`src/rtl/pack8to32_pkg.sv`:
```
// Shared types and constants for the byte-to-word packer.
package pack_pkg;

  localparam int BYTE_W         = 8;
  localparam int BYTES_PER_WORD = 4;
  localparam int WORD_W         = BYTE_W * BYTES_PER_WORD;

  typedef enum logic [1:0] {IDLE, FILL, EMIT, DONE} state_t;

  typedef logic [1:0] lane_idx_t;

endpackage

```
`src/rtl/pack8to32_if.sv`:
```
// Byte stream in (in_*) and packed word stream out (_start/_ready/_valid/_done/_out0).
interface pack8to32_if #(
  parameter int WORDS_W = 32
);
  import pack_pkg::*;

  logic signed [WORDS_W-1:0] count;
  logic                      _start;
  logic [31:0]               in_data;
  logic                      in_valid;
  logic                      in_done;
  logic                      in_ready;
  logic                      _ready;
  logic                      _valid;
  logic                      _done;
  logic signed [WORD_W-1:0]  _out0;

  modport slave (
    input  count, _start, in_data, in_valid, in_done, _ready,
    output in_ready, _valid, _done, _out0
  );

  modport master (
    output count, _start, in_data, in_valid, in_done, _ready,
    input  in_ready, _valid, _done, _out0
  );

endinterface

```
`src/rtl/pack8to32_byte_shift_reg.sv`:
```
// Four byte lanes written by index; word_next shows the lanes including this cycle's write.
module byte_shift_reg
  import pack_pkg::*;
(
  input  logic              clk,
  input  logic              rst_n,
  input  logic              clear,
  input  logic              wr_en,
  input  lane_idx_t         idx,
  input  logic [BYTE_W-1:0] din,
  output logic [WORD_W-1:0] word_next
);

  logic [BYTES_PER_WORD-1:0][BYTE_W-1:0] lanes_q, lanes_d;

  always_comb begin
    lanes_d = lanes_q;
    if (clear) begin
      lanes_d = '0;
    end else if (wr_en) begin
      lanes_d[idx] = din;
    end
  end

  always_ff @(posedge clk) begin
    if (!rst_n) begin
      lanes_q <= '0;
    end else begin
      lanes_q <= lanes_d;
    end
  end

  // Lanes not yet written are zero, so a partial word comes out zero-padded.
  assign word_next = lanes_d;

endmodule

```
`src/rtl/pack8to32.sv`:
```
// Packs a little-endian byte stream into 32-bit words, with a done marker after the last word.
module pack8to32
  import pack_pkg::*;
#(
  parameter int WORDS_W = 32
) (
  input logic          _clock,
  input logic          _reset_n,
  pack8to32_if.slave   bus
);

  localparam lane_idx_t LAST_LANE = lane_idx_t'(BYTES_PER_WORD - 1);

  state_t                    state_q, state_d;
  logic signed [WORDS_W-1:0] cnt_q, cnt_d;
  lane_idx_t                 idx_q, idx_d;
  logic [WORD_W-1:0]         out_q, out_d;
  logic [WORD_W-1:0]         word_next;
  logic                      xfer;
  logic                      lane_clear;
  logic                      lane_wr;
  logic                      unused_in_hi;

  assign unused_in_hi = ^bus.in_data[31:BYTE_W];

  assign bus.in_ready = (state_q == FILL) && _reset_n && !bus._start;
  assign xfer         = bus.in_valid && bus.in_ready;
  assign bus._valid   = (state_q == EMIT) || (state_q == DONE);
  assign bus._done    = (state_q == DONE);
  assign bus._out0    = out_q;

  byte_shift_reg u_lanes (
    .clk       (_clock),
    .rst_n     (_reset_n),
    .clear     (lane_clear),
    .wr_en     (lane_wr),
    .idx       (idx_q),
    .din       (bus.in_data[BYTE_W-1:0]),
    .word_next (word_next)
  );

  always_comb begin
    state_d    = state_q;
    cnt_d      = cnt_q;
    idx_d      = idx_q;
    out_d      = out_q;
    lane_clear = 1'b0;
    lane_wr    = 1'b0;

    if (bus._start) begin
      cnt_d      = (bus.count < 0) ? '0 : bus.count;
      idx_d      = '0;
      out_d      = '0;
      lane_clear = 1'b1;
      state_d    = (bus.count > 0) ? FILL : DONE;
    end else begin
      unique case (state_q)
        FILL: begin
          if (xfer) begin
            lane_wr = 1'b1;
            idx_d   = idx_q + 1'b1;
            // Early upstream done ends the run after this (possibly partial) word.
            if (idx_q == LAST_LANE || bus.in_done) begin
              out_d   = word_next;
              state_d = EMIT;
              if (bus.in_done) begin
                cnt_d = WORDS_W'(1);
              end
            end
          end
        end
        EMIT: begin
          if (bus._ready) begin
            lane_clear = 1'b1;
            idx_d      = '0;
            if (cnt_q > 0) begin
              cnt_d = cnt_q - WORDS_W'(1);
            end
            state_d = (cnt_q > 1) ? FILL : DONE;
          end
        end
        DONE: begin
          if (bus._ready) begin
            state_d = IDLE;
            out_d   = '0;
          end
        end
        default: begin
        end
      endcase
    end
  end

  always_ff @(posedge _clock) begin
    if (!_reset_n) begin
      state_q <= IDLE;
      cnt_q   <= '0;
      idx_q   <= '0;
      out_q   <= '0;
    end else begin
      state_q <= state_d;
      cnt_q   <= cnt_d;
      idx_q   <= idx_d;
      out_q   <= out_d;
    end
  end

endmodule

```
`src/flat_wrapper.sv`:
```
// flat-port wrapper written by rule: the top's interface ports become plain ports
module pack8to32_flat import pack_pkg::*;
#(
  parameter int WORDS_W = 32
)
  (_clock, _reset_n, bus_count, bus__start, bus_in_data, bus_in_valid, bus_in_done, bus__ready, bus_in_ready, bus__valid, bus__done, bus__out0);
  pack8to32_if #(.WORDS_W(WORDS_W)) bus_i ();
  input logic _clock;
  input logic _reset_n;
  input wire logic [$bits(bus_i.count)-1:0] bus_count;
  input wire logic [$bits(bus_i._start)-1:0] bus__start;
  input wire logic [$bits(bus_i.in_data)-1:0] bus_in_data;
  input wire logic [$bits(bus_i.in_valid)-1:0] bus_in_valid;
  input wire logic [$bits(bus_i.in_done)-1:0] bus_in_done;
  input wire logic [$bits(bus_i._ready)-1:0] bus__ready;
  output wire logic [$bits(bus_i.in_ready)-1:0] bus_in_ready;
  output wire logic [$bits(bus_i._valid)-1:0] bus__valid;
  output wire logic [$bits(bus_i._done)-1:0] bus__done;
  output wire logic [$bits(bus_i._out0)-1:0] bus__out0;
  assign bus_i.count = bus_count;
  assign bus_i._start = bus__start;
  assign bus_i.in_data = bus_in_data;
  assign bus_i.in_valid = bus_in_valid;
  assign bus_i.in_done = bus_in_done;
  assign bus_i._ready = bus__ready;
  assign bus_in_ready = bus_i.in_ready;
  assign bus__valid = bus_i._valid;
  assign bus__done = bus_i._done;
  assign bus__out0 = bus_i._out0;
  pack8to32 #(.WORDS_W(WORDS_W)) u_core (._clock(_clock), ._reset_n(_reset_n), .bus(bus_i));
endmodule
```
`config.mk`:
```
export PLATFORM = ihp-sg13g2
export DESIGN_NAME = pack8to32_flat
export DESIGN_NICKNAME = d
export VERILOG_FILES = /design/src/rtl/pack8to32_pkg.sv /design/src/rtl/pack8to32_if.sv /design/src/rtl/pack8to32_byte_shift_reg.sv /design/src/rtl/pack8to32.sv /design/src/flat_wrapper.sv
export SDC_FILE = /design/constraint.sdc
export NUM_CORES = 1
export LEC_CHECK = 0
export BUFFER_PORTS_ARGS = -buffer_cell sg13g2_buf_2
export CELL_PAD_IN_SITES_DETAIL_PLACEMENT = 0
export CELL_PAD_IN_SITES_GLOBAL_PLACEMENT = 1
export CORE_UTILIZATION = 49
export CTS_CLUSTER_DIAMETER = 60
export DETAILED_ROUTE_END_ITERATION = 10
export MAX_ROUTING_LAYER = Metal4
export PLACE_DENSITY = 0.95
export SYNTH_ARGS = -nofsm -noshare
export SYNTH_HDL_FRONTEND = slang
export SYNTH_SLANG_ARGS = --single-unit
```
`constraint.sdc`:
```
create_clock -name _clock -period 2.3 [get_ports _clock]
set_input_delay 0.115 -clock _clock [delete_from_list [all_inputs] [get_ports _clock]]
set_output_delay 0.115 -clock _clock [all_outputs]
set_load 0.05 [all_outputs]
```
==> results of run 1 <==
## stage by stage
step                      worst slack [ns]  instance area, um^2  instances  utilization [%]
after global placement               0.582                11300        775             56.4
after global routing                 0.345                12100        805             60.6
after detailed placement             0.555                11300        775             56.4
after floorplan                      0.827                10800        705                -
after CTS                            0.540                12100        804             60.5
final                                0.512                12100        805             60.6
## area by class of cell
cell class,count,area (um^2)
inverters,43,234
repair buffers,127,1080
fillers,1067,7880
multi-input cells,406,4370
tie cells,100,726
clock buffers,17,749
flip-flops and latches,100,4900
clock inverters,12,65.3
## routing by layer
layer / share of wire (%) / global-route usage [%]
Metal2: 55 / 22.9
Metal3: 42 / 12.7
Metal4: 3.1 / 0
Metal5: 0 / -
## state kept, by name, indices dropped and copies added (netlist names)
signal                  cells
u_core.state_q              2
u_core.u_lanes.lanes_q     32
u_core.bus._out0           32
u_core.idx_q                2
u_core.cnt_q               32
## kinds of logic (layout without fill, tap and decap cells)
group / after synthesis / count (layout) / share of synthesized area [%]
compound gates: 139 / 139 / 13.7
xor+xnor: 3 / 3 / 0.431
buf+inv: 99 / 199 / 8.17
flops: 100 / 100 / 48.5
mux: 32 / 32 / 5.75
other cells: 1 / 100 / 0.0718
simple gates: 232 / 232 / 23.4
## power by group through the flow
stage	Clock (mW)	Combinational, mW	Sequential, mW
2_1_floorplan	0	0.267	2.42
3_3_place_gp	0	0.329	2.43
3_5_place_dp	0	0.335	2.43
4_1_cts	1.60	0.338	2.41
5_1_grt	1.67	0.384	2.41
6_report	1.58	0.346	2.41
## worst reg2reg max path: cells and delay by family, from the launching register on
family,cells,stage delay [ns]
flops,1,0.21
compound gates,3,0.35
simple gates,3,1.10
## cell usage after synthesis (all sizes together)
cell type / count / share of area [%]
a21o: 5 / 0.65
tiehi: 1 / 0.072
nor2: 27 / 1.9
xnor2: 2 / 0.29
and3: 39 / 4.9
and4: 4 / 0.59
nand3: 44 / 4.0
nand4: 11 / 1.2
or3: 5 / 0.63
nor3: 19 / 1.9
dfrbpq: 100 / 48
a22oi: 13 / 1.4
xor2: 1 / 0.14
o21ai: 74 / 6.6
nor4: 18 / 2.5
a221oi: 6 / 0.86
or4: 4 / 0.57
nand2: 25 / 1.8
nand3b: 3 / 0.38
or2: 4 / 0.36
nor2b: 3 / 0.34
inv: 43 / 2.3
nand2b: 14 / 1.3
buf: 56 / 5.9
and2: 12 / 1.1
mux2: 32 / 5.7
a21oi: 41 / 4.1
## final timing paths
path / slack (ns) / end / start
worst max-delay path: 0.51 / u_core.cnt_q[23] / u_core.cnt_q[3]
worst min-delay path: 0.03 / u_core.cnt_q[30] / bus_count[30]
worst max register to register: 0.51 / u_core.cnt_q[23] / u_core.cnt_q[3]
worst min register to register: 0.30 / u_core.bus._out0[2] / u_core.bus._out0[2]
==> reports/summary.txt, run 1 <==
Flops & latches, synth: 100
FMAX: 559 MHz
Clock power frac: 36.4%
Endpoint class of the critical path: register
Sequential fraction of the synthesis area: 48.5%
Initial antenna violation count: 0
CTS Buf Count: 17
GRT Resource Usage Total: 11.9%
Antenna Cells: 0
Max-fanout violation count: 1
Starting Density: 50.5%
CTS Buffer Depth: 2
Crit-path max FO: 7
Core Rows: 37
Levels on crit path: 6
Worst Path Arrival: 1.95 ns
Hold Crit Depth: 3
Vias in the first global route: 4878
Routed wire per std cell: 24.6 um
Core Box Area: 20000 um^2
CP bufs+invs: 0
P_int: 3.56 mW
CP max stage cell: nand4_1
Hold_buf cts: 0
Post-CTS sizing: 0
Final setup fails: 0
Largest net degree at the start of global routing: 17
Die width: 179 um
Share of layout cells above drive strength 1: 14.8%
Root Driver: buf_8
Static Leak: 553 nW
Period utilisation layout: 77.7%
WS Path Type: register to register
Period minus WS final: 1.79 ns
Setup TNS: 0 ns
Seq pwr share: 55.6%
RSZ-0062 raised after global routing: false
Max cap viols: 0
Max VDD drop: 9.82 mV
Synth cell types: 38
Final Wtd Congestion: 0.634
Area Growth Syn to Fin: 20.0%
Routed Antenna Nets: 0
Slew HR: 82.3%
Slew @ Worst Pin: 0.443 ns
Clock Sinks: 100
Worst endpoint required time: 2.46 ns
Worst Reg-to-Reg Cells: 6
Hold Worst Slack: 0.0278 ns
Cell family with most CP delay: simple AND/OR/NAND/NOR gates
Sw power: 0.773 mW
Wl on Metal2: 10.9 mm
Setup bufs post-CTS: 0
Clock Latency Late Sink: 0.30 ns
Port bufs: 80
Final hold violations: 0
Die Ht: 179 um
CP peak stage delay: 0.47 ns
YS warnings: 1
Pwr Total: 4.34 mW
Sw frac: 17.8%
Grt ovf: 0
Metal3 wire length: 8.30 mm
Pwr Density: 358 nW/um^2
Final wirelength: 19.8 mm
Clock-pin slew on the worst setup and hold paths: 0.03 ns
Cells after synthesis: 606
Min-Delay Path Class: primary input to register
Status: finished with violations
Layout Nets: 865
Worst Skew: 0.0179 ns
Violated checks: fanout limit
Crit start category: register
Synth Cell Area: 10100 um^2
Initial DRC count: 279
TritonRoute pass-1 iters: 4
Syn avg cell area: 16.7 um^2
Drt drc: 0
Die ar.: 31900 um^2
Ports: 105
CTS tree: built
Worst-path cell chain: or4_1, nor4_2, nand4_1, o21ai_1, a22oi_1, a21oi_1
Commonest cells after routing, fill and taps aside: 100 x dfrbpq_1, 100 x tiehi, 81 x buf_2
Via count of the routed design: 4792
WL Metal4: 605 um
Htree depth: 4
Tapcells: 0
Combinational Power Share: 8.0%
First-pass GRT wire length: 31.9 mm
Via/cell ratio: 5.95
Slew Limit Fails: 0
DP Wirelength: 15.7 mm
(Power assumes the default switching activity.)
==> inputs of run 2 (changes only) <==
Settings changed: ABC_AREA set to 1, CORE_UTILIZATION 49 to 40, PLACE_DENSITY 0.95 to 0.9.
Clock period 2.3 ns to 1.6 ns, I/O delays scaled along.
==> run 2 against run 1 <==
The run still ends with fanout limit unresolved. Combinational power increased by 41%. Register-to-register slack got worse by 0.37 ns. Final cell count increased by 15%. Clock skew decreased by 0.014 ns.
==> reports/summary.txt, run 2 <==
Antenna Cells: 0
Endpoint class of the critical path: register
First-pass GRT wire length: 31.0 mm
Core Box Area: 24500 um^2
Pwr Total: 6.29 mW
Root Driver: buf_8
Post-synthesis simple-gate area fraction: 29.0%
Core Rows: 41
WS Path Type: primary input to register
Grt ovf: 0
Setup slack after layout: 0.116 ns
DP Wirelength: 15.6 mm
Final setup fails: 0
Worst Skew: 0.00434 ns
Slew HR: 86.8%
Most common cell in the synthesized netlist: nand2_1
Routed wire per std cell: 21.1 um
XOR/XNOR Fraction of Synth Area: 2.30%
Slew @ Worst Pin: 0.330 ns
Die width: 194 um
Slew Limit Fails: 0
Commonest cells after routing, fill and taps aside: 105 x nand2_1, 100 x tiehi, 99 x dfrbpq_1
Main synth FF type: dfrbpq_1
Share of layout cells above drive strength 1: 18.4%
Largest net degree at the start of global routing: 17
Min-Delay Path Class: primary input to register
FMAX: 674 MHz
Area Growth Syn to Fin: 24.1%
Die ar.: 37600 um^2
Period utilisation layout: 92.8%
Port bufs: 80
Worst Path Arrival: 1.66 ns
Cell accounting for the most synthesized area: dfrbpq_1
Synth cell count leaders: 105 x nand2_1, 100 x dfrbpq_1, 89 x nor2_1
Via/cell ratio: 5.14
Pwr Density: 501 nW/um^2
Initial DRC count: 176
Violated checks: fanout limit
Layout Nets: 986
GRT Resource Usage Total: 9.89%
YS warnings: 1
Crit-path max FO: 8
Largest family of logic cells by synthesized area: simple AND/OR/NAND/NOR gates
Via count of the routed design: 4771
Clock Latency Late Sink: 0.30 ns
Static Leak: 805 nW
Clock Sinks: 100
Synth Cell Area: 10100 um^2
Status: finished with violations
Clock-pin slew on the worst setup and hold paths: 0.03 ns
Die Ht: 194 um
Max VDD drop: 10.5 mV
Final wirelength: 19.6 mm
Final hold violations: 0
Routed Antenna Nets: 0
RSZ-0062 raised after global routing: true
Htree depth: 4
Ports: 105
Syn avg cell area: 14.7 um^2
Initial antenna violation count: 0
Setup TNS: 0 ns
Synth cell types: 27
Placed insts: 894
Flops & latches, synth: 100
Final Wtd Congestion: 0.628
TritonRoute pass-1 iters: 4
Compound-cell area share of the yosys netlist: 12.9%
Tapcells: 0
Crit start category: primary input
Worst endpoint required time: 1.77 ns
CTS Buf Count: 17
Yosys top cell area share: 48.5%
Main area contributors after synthesis: dfrbpq_1 48%, a21oi_1 7.6%, nand2_1 7.5%
CTS Buffer Depth: 2
Commonest non-fill, non-tap cell in the layout: nand2_1
Fin cells: 929
Drt drc: 0
Vias in the first global route: 5032
Multiplexer area fraction after synthesis: 0%
Starting Density: 41.2%
Max-fanout violation count: 1
DP Worst Slack: 0.113 ns
Cells after synthesis: 688
Sequential fraction of the synthesis area: 48.5%
CTS tree: built
Max cap viols: 0
Period minus WS final: 1.48 ns
## run 2: kinds of logic after synthesis
group,Yosys count
simple gates,348
compound gates,138
flops,100
buf+inv,85
xor+xnor,16
other cells,1
## run 2: final timing paths
check                                      start          endpoint  slack [ns]  depth (start not counted)
worst max-delay path                    _reset_n  u_core.cnt_q[12]        0.12                         13
worst min register to register  u_core.cnt_q[31]  u_core.cnt_q[31]        0.29                          2
worst max register to register   u_core.cnt_q[0]  u_core.cnt_q[28]        0.14                         14
worst min-delay path               bus_count[17]  u_core.cnt_q[17]        0.02                          3
## run 2: report_power, final
group	total, mW	switching, mW	internal, mW
registers	3.48	0.0299	3.45
logic	0.488	0.303	0.185
clock network	2.31	0.774	1.54
## run 2: through the flow
step	cell area, um^2	hold WS [ns]	util (%)
after global placement	11600	0.266	47.4
after global routing	12500	0.00129	51.1
after CTS	12500	0.00119	50.9
final	12500	0.0184	51.1
after detailed placement	11600	0.282	47.4
after floorplan	10800	0.217	-
## run 2: layout make-up
cell class | count | area, um^2
Clock buffer | 20 | 771
Clock inverter | 12 | 65.3
Fill cell | 1470 | 12000
Inverter | 48 | 274
Multi-Input combinational cell | 502 | 4480
Sequential cell | 100 | 4900
Tie cell | 100 | 726
Timing Repair Buffer | 147 | 1330
## run 2: timing repair
| action | CTS | global route |
|---|---|---|
| hold buffers | 2 | 0 |
| hold endpoints to repair | 3 | 0 |
| setup buffers | 0 | 1 |
| setup endpoints to repair | 0 | 21 |
| gates resized for setup | 0 | 5 |
## run 2: worst max-delay path, stage by stage
cell	delay [ns]
dlygate4sd3_1	0.35
buf_2	0.11
nand2_2	0.07
nor3_2	0.12
nand2_2	0.12
inv_2	0.08
nand2_2	0.06
nand2_1	0.10
nand2_2	0.14
inv_2	0.14
buf_4	0.15
nor2_1	0.05
nor3_2	0.08
## run 2: layer usage
| layer | wire length (um) | share of wire (%) | GRT usage, % | vias up |
|---|---|---|---|---|
| Metal1 | - | - | - | 2684 |
| Metal4 | 168 | 0.86 | 0.0474 | 0 |
| Metal2 | 10700 | 55 | 17.4 | 2047 |
| Metal3 | 8680 | 44 | 11.7 | 40 |
| Metal5 | 0 | 0 | - | - |
==> inputs of run 3 (changes only) <==
Settings changed: SYNTH_HIERARCHICAL set to 1.
==> run 3 against run 2 <==
The flow still finishes with violations (fanout limit). Global-route usage up 0.17 points. Core utilization fell by 1.0 points. Wire length increased by 8.9%. Critical path depth decreased by 2. First-iteration DRC count is 45% higher. Non-clock buffer count is 11 higher. Critical path type is now register to register. Largest cell class is now multi-input combinational cells. Largest power group unchanged. Highest routed layer unchanged.
==> reports/summary.txt, run 3 <==
Status: finished with violations
Violated checks: fanout limit
Slew Limit Fails: 0
Synth cell count leaders: 155 x nand2_1, 146 x nor2_1, 100 x dfrbpq_1
Flop2flop setup slack: 0.15 ns
Max cap viols: 0
Max-fanout violation count: 1
Sw frac: 20.3%
Initial DRC count: 255
Antenna Cells: 0
Period utilisation layout: 90.4%
Fin cells: 1042
Clock Latency Late Sink: 0.31 ns
Post-place instance area: 12400 um^2
Commonest cells after routing, fill and taps aside: 155 x nand2_1, 145 x nor2_1, 100 x tiehi
Core Box Area: 26800 um^2
Clock Sinks: 100
Ports: 105
Slew @ Worst Pin: 0.269 ns
Area Growth Syn to Fin: 22.6%
Seq pwr share: 53.2%
Cells after synthesis: 799
DP Wirelength: 16.8 mm
CTS Buffer Depth: 2
GRT Resource Usage Total: 10.1%
Final setup fails: 0
DP Worst Slack: 0.0815 ns
Pwr Density: 498 nW/um^2
Endpoint class of the critical path: register
Initial antenna violation count: 0
First-pass GRT wire length: 34.0 mm
Clock power frac: 34.3%
Crit-path max FO: 8
Min-delay src: _reset_n
Static Leak: 886 nW
Sequential fraction of the synthesis area: 44.8%
WS Path Type: register to register
Worst Skew: 0.0133 ns
Post-Layout Inst Area: 13400 um^2
Final wirelength: 21.3 mm
Port bufs: 80
Grt ovf: 0
Die width: 200 um
Metal3 wire length: 9.11 mm
FMAX: 692 MHz
Worst Path Arrival: 1.61 ns
WL Metal4: 292 um
Die ar.: 40100 um^2
CTS tree: built
Worst Hold Path EP: u_core/cnt_q[31]
Flops & latches, synth: 100
Final hold violations: 0
Largest net degree at the start of global routing: 17
Syn avg cell area: 13.7 um^2
Routed wire per std cell: 20.5 um
Combinational Power Share: 12.4%
Via/cell ratio: 5.22
Layout Nets: 1102
Commonest non-fill, non-tap cell in the layout: nand2_1
Final Wtd Congestion: 0.614
Min-Delay Path Class: primary input to register
Sw power: 1.35 mW
TritonRoute pass-1 iters: 4
Max VDD drop: 14.5 mV
Starting Density: 40.9%
Worst endpoint required time: 1.77 ns
Htree depth: 4
Hold Crit Depth: 3
Via count of the routed design: 5438
Placed insts: 1004
Most common cell in the synthesized netlist: nand2_1
Main area contributors after synthesis: dfrbpq_1 45%, nand2_1 10%, nor2_1 9.7%
Clock-pin slew on the worst setup and hold paths: 0.03 ns
Worst Reg-to-Reg Cells: 11
Core Rows: 43
YS warnings: 5
Drt drc: 0
Wl on Metal2: 11.9 mm
Synth Cell Area: 10900 um^2
Period minus WS final: 1.45 ns
Yosys top cell area share: 44.8%
Vias in the first global route: 5673
Tapcells: 0
Die Ht: 200 um
Routed Antenna Nets: 0
Share of layout cells above drive strength 1: 17.9%
Root Driver: buf_8
Crit start category: register
Setup slack after layout: 0.154 ns
P_int: 5.33 mW
Main synth FF type: dfrbpq_1
Worst r2r dst: u_core/bus._out0[26]
Synth cell types: 28
Slew HR: 89.3%
RSZ-0062 raised after global routing: false
Pwr Total: 6.68 mW
FF-to-FF Start: u_core/state_q[0]
Cell accounting for the most synthesized area: dfrbpq_1
Setup TNS: 0 ns
CTS Buf Count: 17
-- run 3: cell count changes after synthesis, sizes merged, moves of 2 or more --
cell / delta
a21oi: -22
a22oi: -2
and2: -30
buf: +5
nand2: +37
nand2b: +22
nand3: +10
nand3b: -3
nand4: +2
nor2: +76
nor2b: +5
nor3: +48
o21ai: -29
xnor2: -9
-- run 3: power groups by stage --
stage	Clock, mW	Combinational, mW	Sequential, mW
floorplan	0	0.550	3.63
global placement	0	0.804	3.59
detailed placement	0	0.812	3.59
CTS	2.35	0.819	3.56
global route	2.45	0.936	3.56
finish	2.29	0.831	3.56
-- run 3: how the worst max path moves through the flow --
stage,endpoint,from,slack (ns),cells past startpoint
finish,u_core/bus._out0[26],u_core/state_q[0],0.15,11
global route,u_core/bus._out0[15],u_core/state_q[0],0.002,11
detailed placement,u_core/bus._out0[13],_reset_n,0.08,14
CTS,u_core/bus._out0[26],u_core/state_q[1],0.07,13
global placement,u_core/bus._out0[8],_reset_n,0.10,14
floorplan,u_core/bus._out0[13],u_core/state_q[1],0.07,13
-- run 3: logic make-up (layout without fill, tap and decap cells) --
kind of cell	after synthesis	after routing	share of synthesized area [%]
flops	100	100	44.8
compound gates	85	85	7.38
simple gates	515	515	40.0
xor+xnor	6	6	0.797
buf+inv	91	236	6.92
other cells	2	100	0.133
-- run 3: what timing repair did --
item	CTS	global route
hold endpoints to repair	2	7
resized for setup	0	4
setup buffers	0	1
setup endpoints to repair	0	17
hold buffers	2	6
-- run 3: layout make-up --
class	instances	area, um^2
fill	1646	13400
multi-input combinational	606	5280
sequential	100	4900
timing repair buffer	158	1410
clock buffer	17	749
tie	100	726
inverter	49	272
clock inverter	12	65.3
-- run 3: through the flow --
stage | hold WS [ns] | utilization [%]
2_1_floorplan | 0.207 | -
3_3_place_gp | 0.301 | 46.4
3_5_place_dp | 0.303 | 46.4
4_1_cts | 0.000718 | 49.6
5_1_grt | 0.00241 | 50.1
6_report | 0.0141 | 50.1
-- run 3: metal layers --
layer	up-vias	part of all wire (%)	global-route usage, %
Metal4	0	1.4	0
Metal1	3020	-	-
Metal5	-	0	-
Metal3	45	43	11.3
Metal2	2373	56	18.5
-- run 3: worst max-delay path: stages, from the launching register on --
cell	delay, ns
dfrbpq_1	0.21
inv_1	0.07
nand2_1	0.08
inv_1	0.10
a21oi_1	0.13
inv_1	0.07
inv_2	0.09
buf_1	0.19
nand2_2	0.10
nor2_1	0.07
a21oi_1	0.10
nor3_2	0.10
